**config.mk**
```make
export PLATFORM = asap7
export DESIGN_NAME = div_unit
export DESIGN_NICKNAME = d
export VERILOG_FILES = /design/src/rtl/div_unit.sv
export SDC_FILE = /design/constraint.sdc
export NUM_CORES = 1
export LEC_CHECK = 0
export BUFFER_PORTS_ARGS = -buffer_cell BUFx4_ASAP7_75t_R
export CORE_MARGIN = 0.5
export CORE_UTILIZATION = 60
export CORNER = TC
export DETAILED_ROUTE_END_ITERATION = 8
export PLACE_DENSITY = 0.85
export SETUP_SLACK_MARGIN = 2.0
export SYNTH_ARGS = -nofsm -noshare
export SYNTH_HDL_FRONTEND = slang
export SYNTH_SLANG_ARGS = --single-unit
```
**constraint.sdc**
```tcl
# times in ps, capacitances in fF
create_clock -name clk -period 505 [get_ports clk]
set_clock_uncertainty 10 [all_clocks]
set_input_delay 50.5 -clock clk [delete_from_list [all_inputs] [get_ports clk]]
set_output_delay 50.5 -clock clk [all_outputs]
set_load 3 [all_outputs]
```
**src/rtl/div_unit.sv**
```systemverilog
// Multi-cycle RV32M divide/remainder unit: restoring radix-2 shift-subtract datapath
// sequenced by an IDLE/CALC/FIX/DONE FSM. DIV/REM by zero and signed overflow finish in one cycle.
module div_unit #(
  parameter int DATA_WIDTH = 32
) (
  input  logic                  clk,
  input  logic                  rst_n,
  input  logic                  Start,
  input  logic [1:0]            Op,
  input  logic [DATA_WIDTH-1:0] SrcA,
  input  logic [DATA_WIDTH-1:0] SrcB,
  input  logic                  Flush,
  output logic                  Busy,
  output logic                  Valid,
  output logic [DATA_WIDTH-1:0] Result,
  output logic [1:0]            o_dbg_state
);

  localparam int W  = DATA_WIDTH;
  localparam int CW = $clog2(DATA_WIDTH);
  localparam logic [W-1:0] MIN_INT = {1'b1, {(W-1){1'b0}}};

  // Handshake: Start/Op/SrcA/SrcB are taken only while Busy=0 (IDLE or DONE) and Flush=0;
  // the answer is presented on Result during the single cycle Valid=1 and held afterwards.
  typedef enum logic [1:0] {S_IDLE, S_CALC, S_FIX, S_DONE} state_t;

  state_t         r_state, w_state_nxt;
  logic           w_accept;
  logic [W-1:0]   r_dvd, r_dvs, r_rem, r_result;
  logic [CW-1:0]  r_cnt;
  logic           r_q_neg, r_r_neg, r_is_rem;

  logic           w_div0, w_ovf, w_special;
  logic [W-1:0]   w_special_res;
  logic           w_sa, w_sb;
  logic [W-1:0]   w_abs_a, w_abs_b;
  logic [W:0]     w_rem_sh;
  logic           w_ge;
  logic [W-1:0]   w_diff;
  logic [W-1:0]   w_q_fix, w_r_fix, w_fix_res;

  // Operand decode for the request being presented this cycle
  assign w_div0    = (SrcB == '0);
  assign w_ovf     = ~Op[0] && (SrcA == MIN_INT) && (SrcB == '1);
  assign w_special = w_div0 | w_ovf;
  assign w_sa      = ~Op[0] & SrcA[W-1];
  assign w_sb      = ~Op[0] & SrcB[W-1];
  assign w_abs_a   = w_sa ? ({W{1'b0}} - SrcA) : SrcA;
  assign w_abs_b   = w_sb ? ({W{1'b0}} - SrcB) : SrcB;

  always_comb begin
    w_special_res = '0;
    if (w_div0) w_special_res = Op[1] ? SrcA : '1;
    else        w_special_res = Op[1] ? '0 : MIN_INT;
  end

  // One restoring step: the remainder never reaches the divisor, so W bits hold the difference
  assign w_rem_sh = {r_rem, r_dvd[W-1]};
  assign w_ge     = (w_rem_sh >= {1'b0, r_dvs});
  assign w_diff   = w_rem_sh[W-1:0] - r_dvs;

  assign w_q_fix   = r_q_neg ? ({W{1'b0}} - r_dvd) : r_dvd;
  assign w_r_fix   = r_r_neg ? ({W{1'b0}} - r_rem) : r_rem;
  assign w_fix_res = r_is_rem ? w_r_fix : w_q_fix;

  always_ff @(posedge clk or negedge rst_n) begin
    if (!rst_n) r_state <= S_IDLE;
    else        r_state <= w_state_nxt;
  end

  always_comb begin
    w_state_nxt = r_state;
    w_accept    = 1'b0;
    case (r_state)
      S_IDLE, S_DONE: begin
        if (Flush) begin
          w_state_nxt = S_IDLE;
        end else if (Start) begin
          w_accept    = 1'b1;
          w_state_nxt = w_special ? S_DONE : S_CALC;
        end else begin
          w_state_nxt = S_IDLE;
        end
      end
      S_CALC: begin
        if (Flush)                           w_state_nxt = S_IDLE;
        else if (r_cnt == CW'(DATA_WIDTH-1)) w_state_nxt = S_FIX;
      end
      S_FIX:   w_state_nxt = Flush ? S_IDLE : S_DONE;
      default: w_state_nxt = S_IDLE;
    endcase
  end

  assign Busy        = (r_state == S_CALC) || (r_state == S_FIX);
  assign Valid       = (r_state == S_DONE);
  assign Result      = r_result;
  assign o_dbg_state = r_state;

  always_ff @(posedge clk or negedge rst_n) begin
    if (!rst_n) begin
      r_dvd    <= '0;
      r_dvs    <= '0;
      r_rem    <= '0;
      r_result <= '0;
      r_cnt    <= '0;
      r_q_neg  <= 1'b0;
      r_r_neg  <= 1'b0;
      r_is_rem <= 1'b0;
    end else if (w_accept) begin
      if (w_special) begin
        r_result <= w_special_res;
      end else begin
        r_dvd    <= w_abs_a;
        r_dvs    <= w_abs_b;
        r_rem    <= '0;
        r_cnt    <= '0;
        r_q_neg  <= w_sa ^ w_sb;
        r_r_neg  <= w_sa;
        r_is_rem <= Op[1];
      end
    end else if (r_state == S_CALC && !Flush) begin
      // Quotient bits shift into the vacated dividend LSBs
      r_dvd <= {r_dvd[W-2:0], w_ge};
      r_rem <= w_ge ? w_diff : w_rem_sh[W-1:0];
      r_cnt <= r_cnt + CW'(1);
    end else if (r_state == S_FIX && !Flush) begin
      r_result <= w_fix_res;
    end
  end

endmodule

```
# Yosys cells after proc, flatten, opt, wreduce, memory -nomap -nowiden
# Index checks and enable logic that the tools add are counted.
[totals]
out_inout_bits = 36
ramBits = 0
latchBits = 0
mem_bits_ro = 0
memories = 0
word_cells = 78
input_bits = 70
reg_bits = 138
[classes]
n_bitwise = 6
order_cmp = 1
multipliers = 0
shifts = 0
n_mux = 32
n_div = 0
n_addsub = 6
n_reduce_logical = 14
n_eq_ne = 10
[op_table]
columns = ["op", "n"]
rows = [
  ["$mux W32", 19],
  ["$sub A1 B32 Y32 const A", 4],
  ["$eq A32 B32 Y1 const B", 2],
  ["$ge A33 B32 Y1", 1],
  ["$logic_not A32 Y1", 1],
  ["$sub A32 B32 Y32", 1],
  ["$mux W5", 3],
  ["$mux W2", 6],
  ["$pmux W2 S3", 1],
  ["$add A5 B1 Y5 const B", 1],
  ["$eq A5 B5 Y1 const B", 1],
  ["$eq A2 B2 Y1 const B", 2],
  ["$logic_and A1 B1 Y1", 4],
  ["$ne A2 B2 Y1 const B", 2],
  ["$reduce_and A2 Y1", 2],
  ["$reduce_bool A2 Y1", 2],
  ["$mux W1", 3],
  ["$ne A3 B3 Y1 const B", 1],
  ["$reduce_and A3 Y1", 1],
  ["$and A1 B1 Y1", 2],
  ["$eq A2 B1 Y1 const B", 1],
  ["$logic_not A2 Y1", 1],
  ["$ne A2 B1 Y1 const B", 1],
  ["$not A1 Y1", 2],
  ["5 further kinds", 5],
]

# Logic depth before layout (Yosys ltp)
# Gate-level depths: netlist (run 1).
[depth]
ltp_word = 8
mapped_depth = 12
ltp_nobuf = 12

# Worst setup path before layout (run 1)
# No wires, ideal clock.
[synth_path]
path_kind = "register to register"
startpoint = "register r_rem[0]"
endpoint = "register r_result[30], in the netlist Result[30]"
n_path_buf = 2
setup_ps = 24.1
synth_period_minus_slack_ps = 453.7
t_arrival_ps = 419.7
path_stages_with_launch = 13
required_time_ps = 470.9
slack_ps = 51.3
path_cell_list = "DFFASRHQNx1 -> BUFx2 -> AND5x1 -> AND5x1 -> AO21x1 -> BUFx2 -> AND2x2 -> OA21x2 -> XNOR2x2 -> AND2x2 -> AO21x1 -> OA211x2 -> AOI21x1"
[synth_via]
elab_chain_cells = 6
[synth_rtl]
columns = ["element", "line_no", "text"]
rows = [
  ["start: declaration", "29", "logic [W-1:0] r_dvd, r_dvs, r_rem, r_result;"],
  ["start signal: assignment", "124", "r_rem <= w_ge ? w_diff : w_rem_sh[W-1:0];"],
  ["$sub A1 B32 Y32", "63", "assign w_r_fix = r_r_neg ? ({W{1'b0}} - r_rem) : r_rem;"],
  ["$mux W32", "63", ""],
  ["$mux W32", "64", "assign w_fix_res = r_is_rem ? w_r_fix : w_q_fix;"],
  ["$mux W32", "126", "end else if (r_state == S_FIX && !Flush) begin"],
  ["$mux W32", "121", "end else if (r_state == S_CALC && !Flush) begin"],
  ["$mux W32", "109", "end else if (w_accept) begin"],
  ["end signal: assignment", "111", "r_result <= w_special_res;"],
  ["end signal: assignment", "127", "r_result <= w_fix_res;"],
  ["end: declaration", "29", ""],
]
# Every way passes these cells. The select of a mux whose other input is x is not followed.
# A chain may end at the register's enable or synchronous reset.

# Final worst setup path (run 1)
[layout_path]
startpoint = "register r_rem[18]"
endpoint = "register r_rem[1]"
[layout_via]
elab_chain_cells = 4
[layout_rtl]
columns = ["element", "line_no", "text"]
rows = [
  ["$ge A33 B32 Y1", "59", "assign w_ge = (w_rem_sh >= {1'b0, r_dvs});"],
  ["$mux W32", "124", ""],
  ["$mux W32", "121", ""],
  ["$mux W32", "109", ""],
]
# Every way passes these cells. The select of a mux whose other input is x is not followed.

==> results of run 1 <==
[area by class of cell]
class                      count  area, µm²  area share
clock buffer                  21       3.92      0.0187
inverter                     144       6.30      0.0300
multi-input combinational   1094        121       0.576
sequential                   138       52.3       0.249
tie                          138       6.04      0.0288
clock inverter                10      0.816     0.00389
tap                          130       3.79      0.0181
timing repair buffer         156       15.8      0.0752
[Yosys cell counts (all sizes together)]
cell       instances
AO21             162
INV              144
DFFASRHQN        138
XNOR2            138
BUF               94
NAND2             91
OA21              91
AND2              83
OR3               71
AND3              68
OA211             68
AOI21             55
OAI21             34
OR2               33
AO32              30
XOR2              29
AND4              20
MAJ               20
NOR2              18
AND5              14
AO221             14
OR4               14
AO22              12
AOI211             6
NAND3              5
OA22               3
OA31               3
OR5                3
AO211              2
AOI22              2
OAI22              2
AO222              1
AOI221             1
FA                 1
TIEHI              1
[placed cells by master, fill, tap and decap left out, drive strengths merged, types with 5 or more instances in the layout]
cell / instances
OAI21: 34
OR2: 33
XNOR2: 138
OR4: 14
AND4: 20
NOR2: 18
AND3: 68
AO32: 30
OR3: 71
AO221: 14
OA211: 68
NAND3: 5
TIEHI: 138
NAND2: 91
AOI21: 55
INV: 154
MAJ: 20
OA21: 91
BUF: 177
XOR2: 29
AND2: 83
AND5: 14
AOI211: 6
AO22: 12
DFFASRHQN: 138
AO21: 162
[routing by layer]
metal,GRT usage,wire (µm),part of all wire,vias up
M7,0,0,0,-
M5,0.0254,83,0.020,0
M4,0.0330,512,0.12,109
M2,0.344,1400,0.33,8177
M3,0.318,2190,0.52,1121
M6,0,0,0,0
M1,-,-,-,5440
[worst min path at each step]
| stage | startpoint | to | slack (ps) | depth (start not counted) |
|---|---|---|---|---|
| final | Start | o_dbg_state[1] | 3 | 3 |
| after global routing | Start | o_dbg_state[1] | 3 | 3 |
| after CTS | Start | o_dbg_state[1] | 3 | 3 |
| after detailed placement | Result[15] | Result[15] | 49 | 1 |
| after global placement | Result[17] | Result[17] | 48 | 1 |
| after floorplan | rst_n | Result[0] | 19 | 0 |
[flip-flops by register name, summed over array words and instances (netlist names)]
register / flops
Result: 32
o_dbg_state: 2
r_cnt: 5
r_dvd: 32
r_dvs: 32
r_is_rem: 1
r_q_neg: 1
r_r_neg: 1
r_rem: 32
[critical path, stage by stage, from the launching register on]
cell and delay [ps]:
DFFASRHQNx1 82, INVx1 40, OR2x2 38, AND3x1 37, AND2x2 27, AND3x1 29
OA21x2 27, OA31x2 46, NOR2x1 24, BUFx6f 34, OA21x2 34, OAI22x1 14
[timing repair]
| item | in CTS | in global routing |
|---|---|---|
| setup endpoints to repair | 0 | 0 |
| hold endpoints to repair | 51 | 0 |
| gates resized for setup | 0 | 0 |
| hold buffers | 7 | 0 |
| setup buffers | 0 | 0 |
[cell families after synthesis]
logic type,after synthesis,share of synthesized area
DFF,138,0.280
other,1,0.000234
and+or+nand+nor,420,0.206
AOI/OAI and AO/OA,486,0.283
adders and majority gates,21,0.0152
xor gates and xnor gates,167,0.143
buffers and inverters,238,0.0725
[where the power goes]
group / total, mW / internal (mW) / switching, mW
Combinational: 2.15 / 1.18 / 0.961
Clock: 0.303 / 0.167 / 0.136
Sequential: 0.731 / 0.519 / 0.212
Total: 3.18 / 1.87 / 1.31
[per-stage QoR]
step	cells	setup slack [ps]	utilization
final	1831	24.9	0.681
after global routing	1831	17.5	0.681
after CTS	1831	36.8	0.681
after detailed placement	1793	6.83	0.664
after global placement	1793	11.3	0.664
after floorplan	1608	51.3	-
==> impl_metrics.tcl, run 1 <==
set metrics [dict create \
    htree_levels 4 \
    grt_max_degree 66 \
    r2r_end "r_rem[1]" \
    dr.pass1.iters 4 \
    hp-class "in2reg" \
    detail-route-antenna-nets 0 \
    grt_pass1_vias 13200 \
    cap_violations 0 \
    die-height_um 18.6 \
    cts.sink_count 138 \
    grt_overflow 0 \
    route.detailed.drc 0 \
    routed-via-count 14800 \
    cts_tree "done" \
    power.leakage_nw 168 \
    status "finished clean" \
    p_total_mw 3.18 \
    rsz0062_at_grt "false" \
    setup_tns_ps 0 \
    route.detailed.wl_per_inst_um 2.29 \
    ios 106 \
    path_class "reg2reg" \
    finalMaxSlewViolations 0 \
    clock_path_buffers 2 \
    dp_hpwl_mm 3.16 \
    drive_above_1_share 0.403 \
    hold_violations 0 \
    critPathCaptureType "flip-flop" \
    die_w_um 18.6 \
    synth_cell_types 41 \
    io_buffers 105 \
    r2r-start "r_rem[18]" \
    vdd_drop_max_v 0.00515 \
    yosysWarnings 1 \
    period_needed_ps 480 \
    relSlewSlack 0.394 \
    max_slew.worst_pin.slew_ps 194 \
    critPathArrivalTime_ps 529 \
    fmax_mhz 2080 \
    setup_viol_count_final 0 \
    fin_nets 1760 \
    hold_ws_ps 3.49 \
    postPlaceCellArea_um2 204 \
    dieArea_um2 347 \
    netlist_area_um2 187 \
    grt_pass1_wl_mm 6.62 \
    wirelength_mm 4.19 \
    synth.top_cells.by_area "DFFASRHQNx1, XNOR2x2, AO21x1" \
    worstPathRequired_ps 554 \
    grt_usage 0.149 \
    clk_latency_ps 88 \
    setup.worst_path.end "r_rem[1]" \
    num-fill-cells 1596 \
    start_util 0.606 \
    numCtsBuffers 17 \
    ys_seq_elements 138 \
    via_per_inst 8.11 \
    synth_top_area_share 0.280 \
    yosysSeqAreaShare 0.280 \
    startpoint "r_rem[18]" \
    synthToLayoutAreaGrowth_pct 12.4 \
    r2r_cells 11 \
    design_area_um2 210 \
    path_clk_slew_ps 16 \
    finalCritPeriodShare 0.951 \
    critPathMaxFanout 28 \
    avgSynthCellArea_um2 0.127 \
    num_antenna_cells 0 \
    r2r_setup_slack_ps 25 \
    p_per_area_nw_per_um2 15200 \
    synthCells 1471 \
    cts_root_buf "BUFx4" \
    gp_congestion 0.649 \
    synth_top_cell_by_area "DFFASRHQNx1" \
    core_um2 308 \
    initialDrtViolationCount 375 \
    fp-row-count 65 \
    crit_path_start_kind "flip-flop" \
]
Note: power is estimated with default switching activity, not from simulation.
==> inputs of run 2 (changes only) <==
==> constraint.sdc (replaced) <==
# times in ps, capacitances in fF
create_clock -name clk -period 505 [get_ports clk]
set_clock_uncertainty 10 [all_clocks]
set_input_delay 101 -clock clk [delete_from_list [all_inputs] [get_ports clk]]
set_output_delay 101 -clock clk [all_outputs]
set_load 3 [all_outputs]
==> run 2 against run 1 <==
  * Die area unchanged
  * Clock power up 5%
  * Sequential power about the same
  * Flip-flop and latch count unchanged
  * Register-to-register slack about the same
  * First-iteration DRC count up 19%
  * Sequential share of layout area down 0.36 points
  * Combinational power about the same
  * Cell area up 1.5%
  * Maximum frequency down 0.19%
  * Global-route usage up 0.087 points
  * Utilization up 1.0 points
  * Critical path type unchanged
==> impl_metrics.tcl, run 2 (synthesis gave the netlist of run 1 again) <==
set metrics [dict create \
    drive_above_1_share 0.413 \
    p_total_mw 3.22 \
    grt_pass1_wl_mm 6.65 \
    die-height_um 18.6 \
    path_clk_slew_ps 15 \
    crit_chain "BUFx3 -> XNOR2x2 -> AND2x2 -> AND2x2 -> AO21x1 -> AND4x1 -> OA21x2 -> OA31x2 -> NOR2x1 -> BUFx3 -> OR3x1 -> AO32x1" \
    htree_levels 4 \
    cap_violations 0 \
    r2r_end "r_rem[6]" \
    p_per_area_nw_per_um2 15100 \
    grt_overflow 0 \
    hold_violations 0 \
    wl_m2_mm 1.42 \
    hold_ws_ps 32.2 \
    fp-row-count 65 \
    ios 106 \
    initialDrtViolationCount 447 \
    cts_tree "done" \
    worst-path-buf-inv 2 \
    synthToLayoutAreaGrowth_pct 14.0 \
    vdd_drop_max_v 0.00571 \
    cts_root_buf "BUFx4" \
    rsz0062_at_grt "false" \
    clock_path_buffers 2 \
    power.leakage_nw 173 \
    cts_hold_buf 0 \
    grt_max_degree 78 \
    grt_usage 0.149 \
    m3_length_mm 2.21 \
    route.detailed.wl_per_inst_um 2.28 \
    num-fill-cells 1553 \
    cp_slowest_stage_delay_ps 71 \
    r2r-start "r_rem[2]" \
    fmax_mhz 2080 \
    hp-class "in2async" \
    critPathTopFamily "simple AND/OR/NAND/NOR gates" \
    critPathMaxFanout 26 \
    relSlewSlack 0.261 \
    clk_latency_ps 87 \
    dp_hpwl_mm 3.24 \
    crit_path_start_kind "flip-flop" \
    routed-via-count 15000 \
    die_w_um 18.6 \
    design_area_um2 213 \
    r2r_setup_slack_ps 24 \
    num_antenna_cells 0 \
    multiInputGateArea_um2 121 \
    setup_viol_count_final 0 \
    highest_layer "M5" \
    detail-route-antenna-nets 0 \
    finalMaxSlewViolations 0 \
    wirelength_mm 4.25 \
    final_cell_mix "INVx1, AO21x1, DFFASRHQNx1, TIEHIx1, XNOR2x2" \
    cts.sink_count 138 \
    finalCritPeriodShare 0.952 \
    io_buffers 105 \
    grt_pass1_vias 13300 \
    route.detailed.drc 0 \
    core_um2 308 \
    max_slew.worst_pin.slew_ps 236 \
    fin_nets 1789 \
    cp_slowest_cell "DFFASRHQNx1" \
    worstPathRequired_ps 572 \
    dieArea_um2 347 \
    postCtsSetupBuffers 0 \
    period_needed_ps 481 \
    register_area_um2 52.3 \
    status "finished clean" \
    cts_resized 0 \
    postPlaceCellArea_um2 208 \
    critPathCaptureType "flip-flop" \
    wl_m4_um 530 \
    critPathArrivalTime_ps 548 \
    final_core_util 0.691 \
    start_util 0.606 \
    path_class "reg2reg" \
    r2r_cells 12 \
    dr.pass1.iters 4 \
    via_per_inst 8.06 \
    numCtsBuffers 17 \
    layout_commonest_cell "INVx1" \
    gp_congestion 0.620 \
    startpoint "r_rem[2]" \
]
## run 2: final cells by class
cell class / count / area share
sequential: 138 / 0.246
tap: 130 / 0.0178
multi-input combinational: 1094 / 0.567
timing repair buffer: 185 / 0.0871
clock inverter: 4 / 0.00164
inverter: 144 / 0.0296
clock buffer: 28 / 0.0223
tie: 138 / 0.0284
## run 2: worst max-delay path by stage
stage	endpoint	depth (start not counted)	slack, ps
finish	r_rem[6]	12	24
floorplan	r_dvd[29]	11	6
CTS	r_rem[12]	12	32
global placement	r_cnt[1]	12	-22
detailed placement	r_dvd[26]	11	-26
global route	r_rem[1]	11	13
## run 2: report_power, final
group	internal (mW)	switching (mW)	total [mW]
Combinational	1.20	0.968	2.17
Sequential	0.520	0.211	0.731
Clock	0.190	0.130	0.319
## run 2: routing by layer
layer	vias to the layer above	GRT usage
M6	0	0
M4	104	0.0266
M5	0	0.0309
M7	-	0
M2	8206	0.349
M3	1186	0.319
M1	5499	-
## run 2: metrics by stage
stage	instances	setup TNS, ps	worst slack [ps]
after floorplan	1608	0	5.56
after global placement	1829	-1317	-21.9
after detailed placement	1829	-1665	-26.0
after CTS	1861	0	31.6
after global routing	1861	0	13.3
final	1861	0	24.1
## run 2: worst reg2reg max path: cells and delay by family (launching register included)
kind | cells | stage delay [ps]
flops | 1 | 71
compound gates | 4 | 132
simple gates | 5 | 150
buf+inv | 2 | 79
xor+xnor | 1 | 32
